File: src/rtl/pcileech_tlps128_src_demux3_pkg.sv
// pcileech_tlp_pkg: TLP fmt/type codes, route and state enums, header classifier for the RX demux.
package pcileech_tlp_pkg;
    localparam logic [7:0] FT_CFGRD = 8'h04;
    localparam logic [7:0] FT_CFGWR = 8'h44;
    localparam logic [7:0] FT_MRD32 = 8'h00;
    localparam logic [7:0] FT_MRD64 = 8'h20;
    localparam logic [7:0] FT_MWR32 = 8'h40;
    localparam logic [7:0] FT_MWR64 = 8'h60;
    typedef enum logic [1:0] {RT_CFG, RT_BAR, RT_OTH, RT_DROP} route_t;
    typedef enum logic [1:0] {S_IDLE, S_PASS, S_DROP} demux_state_t;
    // Bit 0 of the type is the cfg type0/type1 select, so it is ignored for CFG matching.
    function automatic route_t classify(input logic [7:0] h);
        return (h[7:1] == FT_CFGRD[7:1] || h[7:1] == FT_CFGWR[7:1]) ? RT_CFG :
               (h == FT_MRD32 || h == FT_MRD64 || h == FT_MWR32 || h == FT_MWR64) ? RT_BAR : RT_OTH;
    endfunction
endpackage

File: src/rtl/pcileech_tlps128_src_demux3_if.sv
// IfAXIS128: 128-bit TLP AXI-stream bundle with source/sink (alias master/slave) views.
interface IfAXIS128;
    logic [127:0] tdata;
    logic [3:0]   tkeepdw;
    logic [8:0]   tuser;
    logic         tlast;
    logic         tvalid;
    logic         tready;
    logic         has_data;
    modport source(output tdata, tkeepdw, tuser, tlast, tvalid, has_data, input tready);
    modport sink(input tdata, tkeepdw, tuser, tlast, tvalid, has_data, output tready);
    modport master(output tdata, tkeepdw, tuser, tlast, tvalid, has_data, input tready);
    modport slave(input tdata, tkeepdw, tuser, tlast, tvalid, has_data, output tready);
endinterface

File: src/rtl/pcileech_tlps128_src_demux3_out_reg.sv
// pcileech_tlps128_out_reg: one-entry AXIS pipe register; load and unload in one cycle replaces the entry.
module pcileech_tlps128_out_reg (
    input  logic          clk,
    input  logic          rst,
    input  logic          load,
    input  logic [127:0]  tdata,
    input  logic [3:0]    tkeepdw,
    input  logic [8:0]    tuser,
    input  logic          tlast,
    IfAXIS128.source      m
);
    logic         valid_q, valid_d, last_q, last_d;
    logic [8:0]   user_q, user_d;
    logic [3:0]   keep_q, keep_d;
    logic [127:0] data_q, data_d;
    always_comb begin
        valid_d = load || (valid_q && !m.tready);
        data_d  = load ? tdata : data_q;
        keep_d  = load ? tkeepdw : keep_q;
        user_d  = load ? tuser : user_q;
        last_d  = load ? tlast : last_q;
    end
    always_ff @(posedge clk) begin
        if (rst) begin
            valid_q <= 1'b0;
            user_q  <= '0;
            last_q  <= 1'b0;
        end else begin
            valid_q <= valid_d;
            user_q  <= user_d;
            last_q  <= last_d;
        end
        data_q <= data_d;
        keep_q <= keep_d;
    end
    assign m.tvalid   = valid_q;
    assign m.has_data = valid_q;
    assign m.tdata    = data_q;
    assign m.tkeepdw  = keep_q;
    assign m.tuser    = user_q;
    assign m.tlast    = last_q;
endmodule

File: src/rtl/pcileech_tlps128_src_demux3.sv
// pcileech_tlps128_src_demux3: steers whole RX TLPs to cfg / bar / other sinks by header class.
module pcileech_tlps128_src_demux3 import pcileech_tlp_pkg::*; #(
    parameter int CNT_W = 16
) (
    input  logic             clk_pcie,
    input  logic             rst,
    IfAXIS128.sink           tlps_in,
    IfAXIS128.source         tlps_cfg,
    IfAXIS128.source         tlps_bar,
    IfAXIS128.source         tlps_oth,
    input  logic [2:0]       route_en,
    output logic [CNT_W-1:0] pkt_cnt_cfg,
    output logic [CNT_W-1:0] pkt_cnt_bar,
    output logic [CNT_W-1:0] pkt_cnt_oth,
    output logic [CNT_W-1:0] drop_cnt
);
    demux_state_t     state_q, state_d;
    route_t           route_q, route_d, cls, route;
    logic [3:0]       out_valid, out_ready;
    logic [2:0]       load;
    logic             acc, fin;
    logic [CNT_W-1:0] cnt_q [3];
    logic [CNT_W-1:0] cnt_d [3];
    logic [CNT_W-1:0] drop_q, drop_d;
    // Slot 3 is the drop sink: never full, always ready.
    assign out_valid = {1'b0, tlps_oth.tvalid, tlps_bar.tvalid, tlps_cfg.tvalid};
    assign out_ready = {1'b1, tlps_oth.tready, tlps_bar.tready, tlps_cfg.tready};
    always_comb begin
        cls   = classify(tlps_in.tdata[31:24]);
        route = (state_q != S_DROP && tlps_in.tuser[0]) ? (route_en[cls] ? cls : RT_DROP) :
                (state_q == S_PASS) ? route_q : RT_DROP;
        tlps_in.tready = !rst && (!out_valid[route] || out_ready[route]);
        acc     = tlps_in.tvalid && tlps_in.tready;
        fin     = acc && tlps_in.tlast;
        load    = {3{acc}} & 3'(4'b0001 << route);
        state_d = !acc ? state_q : tlps_in.tlast ? S_IDLE : (route == RT_DROP) ? S_DROP : S_PASS;
        route_d = acc ? route : route_q;
        for (int i = 0; i < 3; i++) cnt_d[i] = cnt_q[i] + CNT_W'(load[i] && tlps_in.tlast);
        drop_d  = drop_q + CNT_W'(fin && route == RT_DROP && !(&drop_q));
    end
    always_ff @(posedge clk_pcie) begin
        if (rst) begin
            state_q <= S_IDLE;
            route_q <= RT_DROP;
            cnt_q   <= '{default: '0};
            drop_q  <= '0;
        end else begin
            state_q <= state_d;
            route_q <= route_d;
            cnt_q   <= cnt_d;
            drop_q  <= drop_d;
        end
    end
    pcileech_tlps128_out_reg u_cfg (.clk(clk_pcie), .rst(rst), .load(load[0]), .tdata(tlps_in.tdata),
        .tkeepdw(tlps_in.tkeepdw), .tuser(tlps_in.tuser), .tlast(tlps_in.tlast), .m(tlps_cfg));
    pcileech_tlps128_out_reg u_bar (.clk(clk_pcie), .rst(rst), .load(load[1]), .tdata(tlps_in.tdata),
        .tkeepdw(tlps_in.tkeepdw), .tuser(tlps_in.tuser), .tlast(tlps_in.tlast), .m(tlps_bar));
    pcileech_tlps128_out_reg u_oth (.clk(clk_pcie), .rst(rst), .load(load[2]), .tdata(tlps_in.tdata),
        .tkeepdw(tlps_in.tkeepdw), .tuser(tlps_in.tuser), .tlast(tlps_in.tlast), .m(tlps_oth));
    assign pkt_cnt_cfg = cnt_q[0];
    assign pkt_cnt_bar = cnt_q[1];
    assign pkt_cnt_oth = cnt_q[2];
    assign drop_cnt    = drop_q;
endmodule

File: src/flat_wrapper.sv
// flat-port wrapper written by rule: the top's interface ports become plain ports
module pcileech_tlps128_src_demux3_flat import pcileech_tlp_pkg::*;
#(
    parameter int CNT_W = 16
)
  (clk_pcie, rst, route_en, pkt_cnt_cfg, pkt_cnt_bar, pkt_cnt_oth, drop_cnt, tlps_in_tdata, tlps_in_tkeepdw, tlps_in_tuser, tlps_in_tlast, tlps_in_tvalid, tlps_in_has_data, tlps_in_tready, tlps_cfg_tdata, tlps_cfg_tkeepdw, tlps_cfg_tuser, tlps_cfg_tlast, tlps_cfg_tvalid, tlps_cfg_has_data, tlps_cfg_tready, tlps_bar_tdata, tlps_bar_tkeepdw, tlps_bar_tuser, tlps_bar_tlast, tlps_bar_tvalid, tlps_bar_has_data, tlps_bar_tready, tlps_oth_tdata, tlps_oth_tkeepdw, tlps_oth_tuser, tlps_oth_tlast, tlps_oth_tvalid, tlps_oth_has_data, tlps_oth_tready);
  IfAXIS128 tlps_in_i ();
  IfAXIS128 tlps_cfg_i ();
  IfAXIS128 tlps_bar_i ();
  IfAXIS128 tlps_oth_i ();
  input  logic clk_pcie;
  input  logic rst;
  input  logic [2:0] route_en;
  output logic [CNT_W-1:0] pkt_cnt_cfg;
  output logic [CNT_W-1:0] pkt_cnt_bar;
  output logic [CNT_W-1:0] pkt_cnt_oth;
  output logic [CNT_W-1:0] drop_cnt;
  input wire logic [$bits(tlps_in_i.tdata)-1:0] tlps_in_tdata;
  input wire logic [$bits(tlps_in_i.tkeepdw)-1:0] tlps_in_tkeepdw;
  input wire logic [$bits(tlps_in_i.tuser)-1:0] tlps_in_tuser;
  input wire logic [$bits(tlps_in_i.tlast)-1:0] tlps_in_tlast;
  input wire logic [$bits(tlps_in_i.tvalid)-1:0] tlps_in_tvalid;
  input wire logic [$bits(tlps_in_i.has_data)-1:0] tlps_in_has_data;
  output wire logic [$bits(tlps_in_i.tready)-1:0] tlps_in_tready;
  output wire logic [$bits(tlps_cfg_i.tdata)-1:0] tlps_cfg_tdata;
  output wire logic [$bits(tlps_cfg_i.tkeepdw)-1:0] tlps_cfg_tkeepdw;
  output wire logic [$bits(tlps_cfg_i.tuser)-1:0] tlps_cfg_tuser;
  output wire logic [$bits(tlps_cfg_i.tlast)-1:0] tlps_cfg_tlast;
  output wire logic [$bits(tlps_cfg_i.tvalid)-1:0] tlps_cfg_tvalid;
  output wire logic [$bits(tlps_cfg_i.has_data)-1:0] tlps_cfg_has_data;
  input wire logic [$bits(tlps_cfg_i.tready)-1:0] tlps_cfg_tready;
  output wire logic [$bits(tlps_bar_i.tdata)-1:0] tlps_bar_tdata;
  output wire logic [$bits(tlps_bar_i.tkeepdw)-1:0] tlps_bar_tkeepdw;
  output wire logic [$bits(tlps_bar_i.tuser)-1:0] tlps_bar_tuser;
  output wire logic [$bits(tlps_bar_i.tlast)-1:0] tlps_bar_tlast;
  output wire logic [$bits(tlps_bar_i.tvalid)-1:0] tlps_bar_tvalid;
  output wire logic [$bits(tlps_bar_i.has_data)-1:0] tlps_bar_has_data;
  input wire logic [$bits(tlps_bar_i.tready)-1:0] tlps_bar_tready;
  output wire logic [$bits(tlps_oth_i.tdata)-1:0] tlps_oth_tdata;
  output wire logic [$bits(tlps_oth_i.tkeepdw)-1:0] tlps_oth_tkeepdw;
  output wire logic [$bits(tlps_oth_i.tuser)-1:0] tlps_oth_tuser;
  output wire logic [$bits(tlps_oth_i.tlast)-1:0] tlps_oth_tlast;
  output wire logic [$bits(tlps_oth_i.tvalid)-1:0] tlps_oth_tvalid;
  output wire logic [$bits(tlps_oth_i.has_data)-1:0] tlps_oth_has_data;
  input wire logic [$bits(tlps_oth_i.tready)-1:0] tlps_oth_tready;
  assign tlps_in_i.tdata = tlps_in_tdata;
  assign tlps_in_i.tkeepdw = tlps_in_tkeepdw;
  assign tlps_in_i.tuser = tlps_in_tuser;
  assign tlps_in_i.tlast = tlps_in_tlast;
  assign tlps_in_i.tvalid = tlps_in_tvalid;
  assign tlps_in_i.has_data = tlps_in_has_data;
  assign tlps_in_tready = tlps_in_i.tready;
  assign tlps_cfg_tdata = tlps_cfg_i.tdata;
  assign tlps_cfg_tkeepdw = tlps_cfg_i.tkeepdw;
  assign tlps_cfg_tuser = tlps_cfg_i.tuser;
  assign tlps_cfg_tlast = tlps_cfg_i.tlast;
  assign tlps_cfg_tvalid = tlps_cfg_i.tvalid;
  assign tlps_cfg_has_data = tlps_cfg_i.has_data;
  assign tlps_cfg_i.tready = tlps_cfg_tready;
  assign tlps_bar_tdata = tlps_bar_i.tdata;
  assign tlps_bar_tkeepdw = tlps_bar_i.tkeepdw;
  assign tlps_bar_tuser = tlps_bar_i.tuser;
  assign tlps_bar_tlast = tlps_bar_i.tlast;
  assign tlps_bar_tvalid = tlps_bar_i.tvalid;
  assign tlps_bar_has_data = tlps_bar_i.has_data;
  assign tlps_bar_i.tready = tlps_bar_tready;
  assign tlps_oth_tdata = tlps_oth_i.tdata;
  assign tlps_oth_tkeepdw = tlps_oth_i.tkeepdw;
  assign tlps_oth_tuser = tlps_oth_i.tuser;
  assign tlps_oth_tlast = tlps_oth_i.tlast;
  assign tlps_oth_tvalid = tlps_oth_i.tvalid;
  assign tlps_oth_has_data = tlps_oth_i.has_data;
  assign tlps_oth_i.tready = tlps_oth_tready;
  pcileech_tlps128_src_demux3 #(.CNT_W(CNT_W)) u_core (.clk_pcie(clk_pcie), .rst(rst), .tlps_in(tlps_in_i), .tlps_cfg(tlps_cfg_i), .tlps_bar(tlps_bar_i), .tlps_oth(tlps_oth_i), .route_en(route_en), .pkt_cnt_cfg(pkt_cnt_cfg), .pkt_cnt_bar(pkt_cnt_bar), .pkt_cnt_oth(pkt_cnt_oth), .drop_cnt(drop_cnt));
endmodule
File: config.mk
export PLATFORM = ihp-sg13g2
export DESIGN_NAME = pcileech_tlps128_src_demux3_flat
export DESIGN_NICKNAME = d
export VERILOG_FILES = /design/src/rtl/pcileech_tlps128_src_demux3_pkg.sv /design/src/rtl/pcileech_tlps128_src_demux3_if.sv /design/src/rtl/pcileech_tlps128_src_demux3_out_reg.sv /design/src/rtl/pcileech_tlps128_src_demux3.sv /design/src/flat_wrapper.sv
export SDC_FILE = /design/constraint.sdc
export NUM_CORES = 1
export LEC_CHECK = 0
export BUFFER_PORTS_ARGS = -buffer_cell sg13g2_buf_2
export CAP_MARGIN = 20
export CORE_MARGIN = 22
export CORE_UTILIZATION = 25
export CTS_BUF_LIST = sg13g2_buf_8
export CTS_CLUSTER_DIAMETER = 30
export DETAILED_ROUTE_END_ITERATION = 7
export GPL_ROUTABILITY_DRIVEN = 0
export PLACE_DENSITY = 0.52
export SLEW_MARGIN = 15
export SYNTH_ARGS = -nofsm -noshare
export SYNTH_HDL_FRONTEND = slang
export SYNTH_SLANG_ARGS = --single-unit
File: constraint.sdc
create_clock -name clk_pcie -period 4 [get_ports clk_pcie]
set_input_delay 0.4 -clock clk_pcie [delete_from_list [all_inputs] [get_ports clk_pcie]]
set_output_delay 0.4 -clock clk_pcie [all_outputs]
set_load 0.05 [all_outputs]
# [Word-level counts from Yosys, hierarchy flattened]
# Index checks and enable logic that the tools add are counted.
[totals] ff_bits=497 wordCells=78
[op_classes] addsub=4 n_lt_le_gt_ge=2 n_eq_ne=8 n_shift=1 mux=13 bitwise_logic=1 reduce_logical=28
[ops] cell="$add 16x1->16" n=4
[ops] cell="$eq 8x7->1 const B" n=2
[ops] cell="$reduce_and 16->1" n=1
[ops] cell="$mux 2" n=7
[ops] cell="$logic_and 1x1->1" n=12
[ops] cell="$eq 8x6->1 const B" n=1
[ops] cell="$logic_not 8->1" n=1
[ops] cell="$logic_or 1x1->1" n=8
[ops] cell="$eq 7x2->1 const B" n=1
[ops] cell="$eq 7x6->1 const B" n=1
[ops] cell="$bmux 1 s2" n=3
[ops] cell="$logic_not 1->1" n=6
[ops] cell="$lt 2x3->1 const B" n=2
[ops] cell="$and 3x3->3" n=1
[ops] cell="$mux 1" n=3
[ops] cell="$shl 1x2->3 const A" n=1
[ops] cell="$eq 2x1->1 const B" n=1
[ops] cell="$eq 2x2->1 const B" n=1
[ops] cell="$ne 2x2->1 const B" n=1

# [Depth between registers and ports, before layout]
# Gate-level depths: netlist (run 1).
[depth] ltp_word=20 mapped_depth=13 depth_no_buf=8

# [Hierarchy]
# Synthesis (run 1) repeated with hierarchy kept, for this count alone.
[hier_totals] cells_unflattened=1401 area_unflattened_um2=37663.3
[by_module_without_submodules] module="pcileech_tlps128_out_reg" n_inst=3 cells_per_inst=328 area_each_um2=10260.4
[by_module_without_submodules] module="pcileech_tlps128_src_demux3" n_inst=1 cells_per_inst=417 area_each_um2=6882.0

# [Worst setup path before layout (run 1)]
# Ideal clock, no wire load.
[synth_path] path_type="input to output" startpoint="input port tlps_in_tdata[31]" endpoint="output port tlps_in_tready" arrival_ps=1781 required_ps=3600 path_slack_ps=1819 path_stages=10 path_buffers=3 path_cell_list="or4_1 -> buf_4 -> or2_1 -> a221oi_1 -> buf_2 -> a221oi_1 -> buf_2 -> a21oi_1 -> or2_1 -> nor2b_1"
[synth_via] elab_chain_len=15 elab_cells_between_ends=23 classes_between="eq/ne: 5; mux: 10; reduce/logical: 8"
[synth_lines] item="start, declared" line_no="flat_wrapper.sv:18" rtl="input wire logic [$bits(tlps_in_i.tdata)-1:0] tlps_in_tdata;"
[synth_lines] item="$eq 8x6->1 / $logic_not 8->1 (equally long branches)" line_no="pcileech_tlps128_src_demux3_pkg.sv:14" rtl="(h == FT_MRD32 || h == FT_MRD64 || h == FT_MWR32 || h == FT_MWR64) ? RT_BAR : RT_OTH;"
[synth_lines] item="$logic_or 1x1->1 (3 in a row)" line_no="pcileech_tlps128_src_demux3_pkg.sv:14"
[synth_lines] item="$mux 2" line_no="pcileech_tlps128_src_demux3_pkg.sv:14"
[synth_lines] item="$mux 2 (*)" line_no="pcileech_tlps128_src_demux3_pkg.sv:13" rtl="return (h[7:1] == FT_CFGRD[7:1] || h[7:1] == FT_CFGWR[7:1]) ? RT_CFG :"
[synth_lines] item="$bmux 1 s2" line_no="pcileech_tlps128_src_demux3.sv:30" rtl="route = (state_q != S_DROP && tlps_in.tuser[0]) ? (route_en[cls] ? cls : RT_DROP) :"
[synth_lines] item="$mux 1 (not written as such)" line_no="pcileech_tlps128_src_demux3.sv:30"
[synth_lines] item="$mux 2 (*) (2 in a row)" line_no="pcileech_tlps128_src_demux3.sv:30"
[synth_lines] item="$bmux 1 s2" line_no="pcileech_tlps128_src_demux3.sv:32" rtl="tlps_in.tready = !rst && (!out_valid[route] || out_ready[route]);"
[synth_lines] item="$mux 1 (not written as such)" line_no="pcileech_tlps128_src_demux3.sv:32"
[synth_lines] item="$logic_not 1->1" line_no="pcileech_tlps128_src_demux3.sv:32"
[synth_lines] item="$logic_or 1x1->1 (*)" line_no="pcileech_tlps128_src_demux3.sv:32"
[synth_lines] item="$logic_and 1x1->1 (*)" line_no="pcileech_tlps128_src_demux3.sv:32"
[synth_lines] item="end, declared" line_no="flat_wrapper.sv:24" rtl="output wire logic [$bits(tlps_in_i.tready)-1:0] tlps_in_tready;"
# Every way passes the cells marked *; elsewhere a longest branch is shown, timed or not. The select of a mux whose other input is x is not followed.

# [Worst setup path after layout (run 1)]
# Ends and elaborated chain as after synthesis.

==> metrics.csv, run 1 <==
stage;metric;value;unit
outcome;outcome;finished with violations;
outcome;failed_checks;fanout limit;
detailed_routing;wl_per_cell;34.0;microns
global_routing;grt_pass1_wl;141;mm
floorplan;rows;101;
synthesis;synth.area.top_cells;dfrbpq_1 66%, mux2_1 20%, nand2_1 1.7%, a21oi_1 1.6%, buf_16 1.5%;
global_routing;grt_max_degree;17;
critical_path;arrival;2.31;ns
clock_network;cts_tree;done;
floorplan;die_area;0.184;sq mm
synthesis;synth_ff_type;dfrbpq_1;
clock_network;path_clk_slew;0.03;ns
sta;tightestPinTransition;0.481;ns
sta;fin_worst_skew;0.0506;ns
synthesis;yosysWarnings;1;
min_path;holdPathStages;3;
final_layout;diodes;0;
detailed_routing;drtIter0Drc;569;
floorplan;taps;0;
sta;min_period;2.71;ns
floorplan;die_y;429;microns
critical_path;r2r_end;u_core.u_bar.m.tdata[30]$_DFFE_PP_;
floorplan;die_x;429;microns
sta;slew_headroom;80.8;%
critical_path;crit_path_end_kind;output pin;
detailed_routing;dr.pass1.iters;4;
min_path;hold_path.class;in2reg;
sta;postLayoutSetupSlackWorst;1.29;ns
sta;slew_viol_final;0;
pwr;p_leak;6220;nW
critical_path;start_kind;input port;
pwr;cellPowerDensity;291;mW/mm^2
synthesis;synthTopCellsByCount;497 x dfrbpq_1, 403 x mux2_1, 88 x nand2_1, 64 x a21oi_1, 50 x nor2_1;
final_layout;design_area;0.0535;sq mm
job;maxCapViolations;0;
global_routing;grt_pass1_vias;16100;
detailed_routing;routed-via-count;14900;
critical_path;r2r_slack;1.42;ns
critical_path;crit_type;in2out;
synthesis;synth_area_per_cell;26.3;sq um
place;dpl.hpwl;81.6;mm
synthesis;yosysTopAreaCell;dfrbpq_1;
pwr;fin_total_pwr;15.6;mW
global_routing;antenna_found_initial;0;
final_layout;area_growth;44.2;%
synthesis;yosys.area_share.simple;6.30;%
sta;max_freq;369;MHz
final_layout;seqCellArea;0.0243;sq mm
min_path;holdCritStartpoint;tlps_in_tuser[2];
clock_network;ctsLongestPathBuffers;4;
synthesis;seq_area_frac_synth;65.7;%
sta;finalHoldViolations;0;
sta;rsz0062_at_grt;false;
floorplan;num_io_pins;649;
final_layout;fin_cells;2979;
final_layout;nets;3022;
clock_network;postCtsResizedCells;0;
critical_path;crit_start;tlps_in_tdata[31];
sta;setup_viol;0;
synthesis;ys_ff_latch;497;
critical_path;rr_worst_depth;9;
detailed_routing;drc;0;
synthesis;yosysUniqueCellTypes;36;
sta;tns;0;ns
critical_path;critPathMaxFanout;6;
clock_network;cts_root_buffer;buf_8;
detailed_routing;avgViaCountPerCell;5.00;
global_routing;overflow;0;
critical_path;crit_required;3.60;ns
sta;drv_fanout;1;
sta;fin_hold_ws;0.164;ns
critical_path;rr_startpoint;u_core.state_q[1]$_SDFFE_PP0P_;
final_layout;utilization;36.4;%
clock_network;cts_buffers;212;
min_path;min_to;u_core.u_cfg.m.tuser[2]$_SDFFE_PP0P_;
clock_network;htreeDepth;5;
place;place_inst;2572;
place;pre_cts_ws;0.883;ns
synthesis;synth_compound_area_share;2.85;%
clock_network;clock-sinks;497;
floorplan;start_util;25.2;%
synthesis;synth_xor_area_share;1.10;%
synthesis;synth_area;0.0371;sq mm
synthesis;synth_most_common_cell;dfrbpq_1;
final_layout;fill_cells;9141;
clock_network;worstSkewPairLatency;0.47;ns
detailed_routing;drt-total-wl;101;mm
synthesis;synth.area.mux_share;19.7;%
synthesis;syn-instance-count;1411;
sta;min_period_over_period;67.7;%
floorplan;core_area;0.147;sq mm
pwr;irDropWorstVdd;5.51;mV
final_layout;drive_gt1_share;32.0;%
detailed_routing;ant_nets;0;
place;port_buffers;647;
synthesis;synth_comb_area_leader;multiplexers;
final_layout;multi_input_area;0.0111;sq mm
synthesis;synth_top_cell_area_share;65.7;%
place;place_area;0.0459;sq mm
global_routing;grt_usage;6.92;%
-- layer usage --
metal | routed length, microns | vias up | track usage (%)
Metal4 | 1400 | 4 | 0.104
Metal1 | - | 7865 | -
Metal5 | 101 | - | 0
Metal3 | 42400 | 129 | 10.7
Metal2 | 57400 | 6891 | 17.6
-- registers in the layout (all words and copies together), names as in the netlist, 2 cells and up --
| name | flops |
|---|---|
| u_core.drop_cnt | 16 |
| u_core.pkt_cnt_bar | 16 |
| u_core.pkt_cnt_cfg | 16 |
| u_core.pkt_cnt_oth | 16 |
| u_core.route_q | 2 |
| u_core.state_q | 2 |
| u_core.u_bar.m.tdata | 128 |
| u_core.u_bar.m.tkeepdw | 4 |
| u_core.u_bar.m.tuser | 9 |
| u_core.u_cfg.m.tdata | 128 |
| u_core.u_cfg.m.tkeepdw | 4 |
| u_core.u_cfg.m.tuser | 9 |
| u_core.u_oth.m.tdata | 128 |
| u_core.u_oth.m.tkeepdw | 4 |
| u_core.u_oth.m.tuser | 9 |
-- area by class of cell --
cell class,instances,area share [%]
repair buffers,839,15.1
clock inverters,85,1.06
flip-flops and latches,497,45.6
inverters,22,0.224
multi-input cells,801,20.8
tie cells,497,6.75
clock buffers,238,10.5
-- how the worst max path moves through the flow --
stage	endpoint	slack, ns
final	tlps_in_tready	1.29
after global routing	tlps_in_tready	1.00
after CTS	tlps_in_tready	1.24
after detailed placement	u_core.u_bar.m.tdata[18]$_DFFE_PP_	0.88
after global placement	u_core.u_bar.m.tdata[13]$_DFFE_PP_	0.95
after floorplan	tlps_in_tready	1.82
-- logic make-up after synthesis --
logic type             after synthesis
AO/OA/AOI/OAI                      110
buffers and inverters              112
XOR/XNOR                            28
multiplexers                       403
AND/OR/NAND/NOR                    260
flip-flops                         497
other                                1
-- power breakdown --
part | switching, mW | internal, mW | total (mW)
registers | 0.156 | 7.29 | 7.44
logic | 1.13 | 0.525 | 1.66
clock network | 2.01 | 4.44 | 6.45
total | 3.30 | 12.3 | 15.6
-- critical path: stages --
cell      delay [ns]
buf_2           0.08
or4_1           0.33
or2_1           0.16
a221oi_1        0.38
a221oi_1        0.32
a21oi_1         0.18
or2_1           0.17
nor2b_1         0.12
buf_2           0.16
-- cell usage in the layout (no fill, tap or decap), types with 50 or more instances in the layout --
master / n
nand2_1: 88
a21oi_1: 64
buf_2: 659
inv_1: 61
tiehi: 497
mux2_1: 403
dlygate4sd3_1: 84
buf_8: 240
dfrbpq_1: 497
nor2_1: 50
buf_1: 93
-- timing repair --
| action | CTS | global route |
|---|---|---|
| setup endpoints to repair | 0 | 0 |
| hold buffers | 0 | 84 |
| setup buffers | 0 | 0 |
| endpoints found under the hold margin | 0 | 245 |
No activity file was read; power rests on OpenSTA's default activity.
==> inputs of run 2 (changes only) <==
ABC_AREA = 1   (was default)
clock period = 2.8 ns   (was 4 ns; I/O delays follow)
==> run 2 against run 1 <==
The flow still finishes with violations (fanout limit). Design area down 0.18%. Final cell count up 1.7%. First-iteration DRC count down 5.3%. Core utilization up 1.5 points. Critical path type is now reg2reg.
==> metrics.csv, run 2 <==
stage;metric;value;unit
outcome;outcome;finished with violations;
floorplan;num_io_pins;649;
final_layout;diodes;0;
synthesis;synth_area;0.0353;sq mm
critical_path;r2r_slack;0.23;ns
clock_network;clock-sinks;497;
clock_network;htreeDepth;5;
detailed_routing;drt-total-wl;99.3;mm
critical_path;arrival;2.87;ns
synthesis;synthTopCellsByCount;497 x dfrbpq_1, 393 x mux2_1, 72 x inv_1, 70 x nor2_1, 67 x buf_1;
synthesis;yosysTopAreaCell;dfrbpq_1;
detailed_routing;dr.pass1.iters;4;
final_layout;nets;3060;
global_routing;antenna_found_initial;0;
detailed_routing;routed-via-count;14800;
critical_path;critPathMaxFanout;4;
detailed_routing;drc;0;
clock_network;cts_buffers;212;
place;port_buffers;647;
sta;fin_worst_skew;0.0283;ns
global_routing;grt_usage;7.08;%
synthesis;synth.area.top_cells;dfrbpq_1 69%, mux2_1 20%, nor3_1 1.5%, nor2_1 1.4%, buf_1 1.4%;
final_layout;area_growth;51.0;%
critical_path;crit_required;3.10;ns
critical_path;critPathMaxStageDelay;0.21;ns
pwr;irDropWorstVdd;11.2;mV
sta;tns;0;ns
outcome;failed_checks;fanout limit;
synthesis;synth_area_per_cell;26.0;sq um
place;place_inst;2571;
global_routing;overflow;0;
pwr;p_leak;5860;nW
critical_path;crit_path_end_kind;register;
final_layout;multi_input_area;0.0101;sq mm
min_path;hold_path.class;in2reg;
floorplan;core_area;0.141;sq mm
detailed_routing;drtIter0Drc;539;
detailed_routing;wl_metal2;52.2;mm
synthesis;synth_ff_type;dfrbpq_1;
detailed_routing;wl_metal4;1.16;mm
final_layout;layout_commonest_cell;buf_2;
sta;rsz0062_at_grt;true;
final_layout;fin_cells;3029;
synthesis;synth_most_common_cell;dfrbpq_1;
clock_network;cts_root_buffer;buf_8;
pwr;cellPowerDensity;517;mW/mm^2
critical_path;crit_type;reg2reg;
sta;finalHoldViolations;0;
sta;drv_fanout;1;
global_routing;grt_pass1_vias;16000;
synthesis;syn-instance-count;1360;
detailed_routing;metal3_length;45.9;mm
floorplan;rows;99;
sta;max_freq;389;MHz
sta;slew_headroom;87.9;%
sta;min_period;2.57;ns
synthesis;yosysWarnings;1;
critical_path;slowest_stage;nand4_1;
sta;setup_viol;0;
floorplan;start_util;25.1;%
detailed_routing;avgViaCountPerCell;4.88;
floorplan;die_y;420;microns
sta;tightestPinTransition;0.302;ns
job;maxCapViolations;0;
floorplan;taps;0;
clock_network;ctsLongestPathBuffers;4;
place;dpl.hpwl;79.5;mm
final_layout;fill_cells;8667;
clock_network;cts_tree;done;
clock_network;worstSkewPairLatency;0.45;ns
critical_path;start_kind;register;
synthesis;seq_area_frac_synth;68.9;%
sta;min_period_over_period;91.7;%
synthesis;synth_xor_area_share;0;%
floorplan;die_x;420;microns
detailed_routing;wl_per_cell;32.8;microns
synthesis;yosysUniqueCellTypes;25;
synthesis;ys_ff_latch;497;
critical_path;crit_path_cell_trace;inv_2 -> a21oi_2 -> nor2b_2 -> nand2_2 -> nand2b_2 -> buf_2 -> nand2_2 -> nand3_1 -> nor2b_2 -> nand2_2 -> nand4_1 -> nor3_2 -> nand4_1 -> buf_2 -> nor3_2 -> nand3_1 -> nor3_2 -> nand3_1 -> nor3_2 -> nand2_2 -> nand2b_1 -> nor2b_1;
global_routing;grt_pass1_wl;138;mm
final_layout;drive_gt1_share;32.6;%
floorplan;die_area;0.176;sq mm
final_layout;seqCellArea;0.0243;sq mm
detailed_routing;ant_nets;0;
global_routing;grt_max_degree;17;
clock_network;path_clk_slew;0.02;ns
synthesis;synth.area.mux_share;20.2;%
final_layout;layout_common_cells;658 x buf_2, 497 x tiehi, 496 x dfrbpq_1;
synthesis;synth_compound_area_share;2.12;%
synthesis;synth_comb_area_leader;multiplexers;
synthesis;synth_top_cell_area_share;68.9;%
sta;slew_viol_final;0;
synthesis;yosys.area_share.simple;6.21;%
-- run 2: cell count changes in the layout (fill, tap and decap cells not counted), moves of 13 or more --
cell	change
nor2_1	+19
nor3_1	+53
nand3b_1	-14
buf_1	+45
xor2_1	-17
a21oi_1	-21
nand2_1	-55
or3_1	-14
inv_1	+62
nor3_2	+13
dlygate4sd3_1	+22
-- run 2: cell families after synthesis --
logic type | count (synthesis)
flops | 497
other cells | 1
mux | 393
buf+inv | 142
simple gates | 245
compound gates | 82
-- run 2: power by group --
part	switching, mW	internal (mW)	total, mW
clock	2.88	6.16	9.05
combinational	4.11	1.85	5.97
sequential	0.668	11.9	12.6
-- run 2: layout make-up --
type | count | area share (%)
clock buffer | 230 | 10.2
clock inverter | 105 | 1.28
inverter | 75 | 0.786
multi-input combinational | 720 | 19.0
sequential | 497 | 45.6
tie | 497 | 6.76
timing repair buffer | 905 | 16.4
-- run 2: timing repair --
item	CTS	global route
hold buffers	67	42
hold endpoints to repair	157	101
setup buffers	0	19
gates resized for setup	0	21
endpoints found under the setup margin	0	17
-- run 2: metal layers --
layer,global-route usage [%],up-vias,part of all wire (%)
Metal1,-,7851,-
Metal2,16.5,6802,53
Metal3,12.1,130,46
Metal4,0.130,2,1.2
Metal5,0,-,0.0030
-- run 2: final timing paths --
kind,end,depth (start not counted),start
worst max-delay path,u_core.pkt_cnt_cfg[15]$_SDFF_PP0_,22,u_core.state_q[0]$_SDFFE_PP0P_
worst min-delay path,u_core.u_cfg.m.tuser[6]$_SDFFE_PP0P_,3,tlps_in_tuser[6]
worst max register to register,u_core.pkt_cnt_cfg[15]$_SDFF_PP0_,22,u_core.state_q[0]$_SDFFE_PP0P_
worst min register to register,u_core.u_cfg.m.tdata[26]$_DFFE_PP_,2,u_core.u_cfg.m.tdata[26]$_DFFE_PP_
-- run 2: through the flow --
step / total power, mW / utilization [%] / hold slack [ns] / instance area, sq um / setup slack, ns
3_3_place_gp: 18.5 / 32.2 / 0.278 / 45300 / 0.0296
3_5_place_dp: 18.5 / 32.2 / 0.285 / 45300 / -0.0256
2_1_floorplan: 16.2 / - / 0.290 / 38900 / 0.193
6_report: 27.6 / 37.9 / 0.0662 / 53400 / 0.232
5_1_grt: 28.5 / 37.9 / 0.000231 / 53400 / -0.0183
4_1_cts: 27.7 / 37.3 / 0.000108 / 52500 / 0.0935
-- run 2: worst max-delay path: cells and delay by family, from the launching register on --
kind / cells / cell delay, ns
AOI/OAI and AO/OA: 1 / 0.10
and+or+nand+nor: 18 / 1.93
buffers and inverters: 3 / 0.24
DFF: 1 / 0.18
==> inputs of run 3 (changes only) <==
ABC_AREA = default   (was 1)
TNS_END_PERCENT = 50   (was default)
==> run 3 against run 2 <==
Maximum frequency increased by 2.2%. Worst hold slack improved by 0.022 ns. Via count increased by 3.1%. Power decreased by 20%. Combinational power decreased by 59%. The flow still finishes with violations (fanout limit). Clock-buffer cell count increased by 5. Wire length increased by 3.8%. Final cell count increased by 0.83%. Largest power group unchanged. Clock skew increased by 0.0010 ns. Die area increased by 4.4%. Design area increased by 2.3%. Sequential power decreased by 16%.
==> metrics.csv, run 3 (synthesis gave the netlist of run 1 again) <==
stage;metric;value;unit
outcome;outcome;finished with violations;
outcome;failed_checks;fanout limit;
detailed_routing;ant_nets;0;
critical_path;arrival;2.23;ns
sta;slew_headroom;86.6;%
detailed_routing;routed-via-count;15200;
floorplan;die_x;429;microns
global_routing;grt_pass1_wl;144;mm
final_layout;drive_gt1_share;31.6;%
pwr;cellPowerDensity;405;mW/mm^2
floorplan;rows;101;
floorplan;die_area;0.184;sq mm
detailed_routing;avgViaCountPerCell;4.99;
clock_network;cts_buffers;213;
place;port_buffers;647;
clock_network;htreeDepth;5;
sta;tightestPinTransition;0.337;ns
critical_path;crit_type;in2out;
sta;rsz0062_at_grt;false;
min_path;holdCritStartpoint;tlps_in_tdata[49];
floorplan;num_io_pins;649;
place;dpl.hpwl;82.0;mm
clock_network;worstSkewPairLatency;0.45;ns
detailed_routing;wl_per_cell;33.7;microns
pwr;irDropWorstVdd;8.44;mV
final_layout;layout_commonest_cell;buf_2;
critical_path;start_kind;input port;
global_routing;grt_max_degree;17;
detailed_routing;highest_layer;Metal4;
final_layout;nets;3100;
sta;drv_fanout;1;
final_layout;fill_cells;9080;
sta;setup_viol;0;
global_routing;overflow;0;
sta;max_freq;398;MHz
clock_network;cts_tree;done;
pwr;p_leak;6170;nW
final_layout;layout_common_cells;674 x buf_2, 497 x dfrbpq_1, 497 x tiehi;
critical_path;critPathMaxFanout;5;
sta;min_period;2.51;ns
clock_network;path_clk_slew;0.02;ns
final_layout;diodes;0;
detailed_routing;drtIter0Drc;666;
floorplan;die_y;429;microns
detailed_routing;drt-total-wl;103;mm
floorplan;taps;0;
detailed_routing;metal3_length;43.2;mm
clock_network;ctsLongestPathBuffers;4;
detailed_routing;wl_metal4;1.71;mm
clock_network;clock-sinks;497;
global_routing;grt_pass1_vias;16500;
global_routing;grt_usage;7.06;%
critical_path;rr_startpoint;u_core.state_q[1]$_SDFFE_PP0P_;
detailed_routing;drc;0;
sta;postLayoutSetupSlackWorst;0.288;ns
sta;tns;0;ns
floorplan;core_area;0.147;sq mm
global_routing;antenna_found_initial;0;
critical_path;crit_path_end_kind;output pin;
detailed_routing;wl_metal2;58.1;mm
clock_network;cts_root_buffer;buf_8;
sta;fin_hold_ws;0.0887;ns
min_path;hold_path.class;in2reg;
final_layout;area_growth;47.3;%
critical_path;crit_required;2.52;ns
sta;slew_viol_final;0;
sta;fin_worst_skew;0.0293;ns
floorplan;start_util;25.2;%
sta;min_period_over_period;89.7;%
sta;finalHoldViolations;0;
place;pre_cts_ws;0.225;ns
critical_path;crit_start;tlps_in_tdata[24];
job;maxCapViolations;0;
detailed_routing;dr.pass1.iters;5;
[run 3: changes by cell type in the layout (fill, tap and decap cells not counted), moves of 16 or more]
cell           before  now
buf_1             138   83
nor3_1             59    6
buf_2             658  674
inv_1             123   73
nor2_1             69   50
dlygate4sd3_1     106  145
inv_2              52   34
xor2_1              0   17
nand2_1            33   88
a21oi_1            43   64
[run 3: power by group]
group,switching [mW],internal [mW]
logic,1.62,0.799
clock network,2.83,6.25
registers,0.225,10.4
[run 3: worst max-delay path: stages]
cell and delay, ns:
dlygate4sd3_1 0.37, buf_2 0.13, nand2b_1 0.12, o21ai_1 0.22
a21oi_1 0.24, a221oi_1 0.26, buf_1 0.15, a21oi_1 0.06
or2_1 0.17, nor2b_1 0.09, buf_2 0.14
[run 3: final timing paths]
kind,to,slack (ns),depth (start not counted)
setup reg to reg,u_core.u_cfg.m.tdata[126]$_DFFE_PP_,0.71,9
setup / recovery,tlps_in_tready,0.29,11
hold / removal,u_core.u_oth.m.tdata[49]$_DFFE_PP_,0.09,2
hold reg to reg,u_core.u_cfg.m.tlast$_SDFFE_PP0P_,0.30,2
[run 3: final cells by class]
cell class | count | area (sq um) | area share [%]
Inverter | 22 | 120 | 0.219
Multi-Input combinational cell | 801 | 11100 | 20.3
Clock inverter | 86 | 535 | 0.980
Clock buffer | 235 | 5540 | 10.2
Timing Repair Buffer | 916 | 9340 | 17.1
Sequential cell | 497 | 24300 | 44.6
Tie cell | 497 | 3610 | 6.61
[run 3: stage by stage]
step | power (mW) | area [sq um] | cells | util (%)
after CTS | 22.2 | 53800 | 3005 | 36.7
after detailed placement | 13.0 | 46200 | 2588 | 31.4
final | 22.1 | 54600 | 3054 | 37.2
after floorplan | 12.1 | 40700 | 1907 | -
after global placement | 13.0 | 46200 | 2588 | 31.4
after global routing | 22.8 | 54600 | 3054 | 37.2
[run 3: repair_timing]
action	in CTS	in global routing
resized for setup	0	0
endpoints found under the hold margin	222	137
hold buffers	96	49
setup buffers	0	0
[run 3: routing by layer]
metal | GRT usage (%) | vias to the layer above
Metal5 | 0 | -
Metal3 | 10.8 | 152
Metal1 | - | 8037
Metal4 | 0.232 | 0
Metal2 | 17.9 | 7058
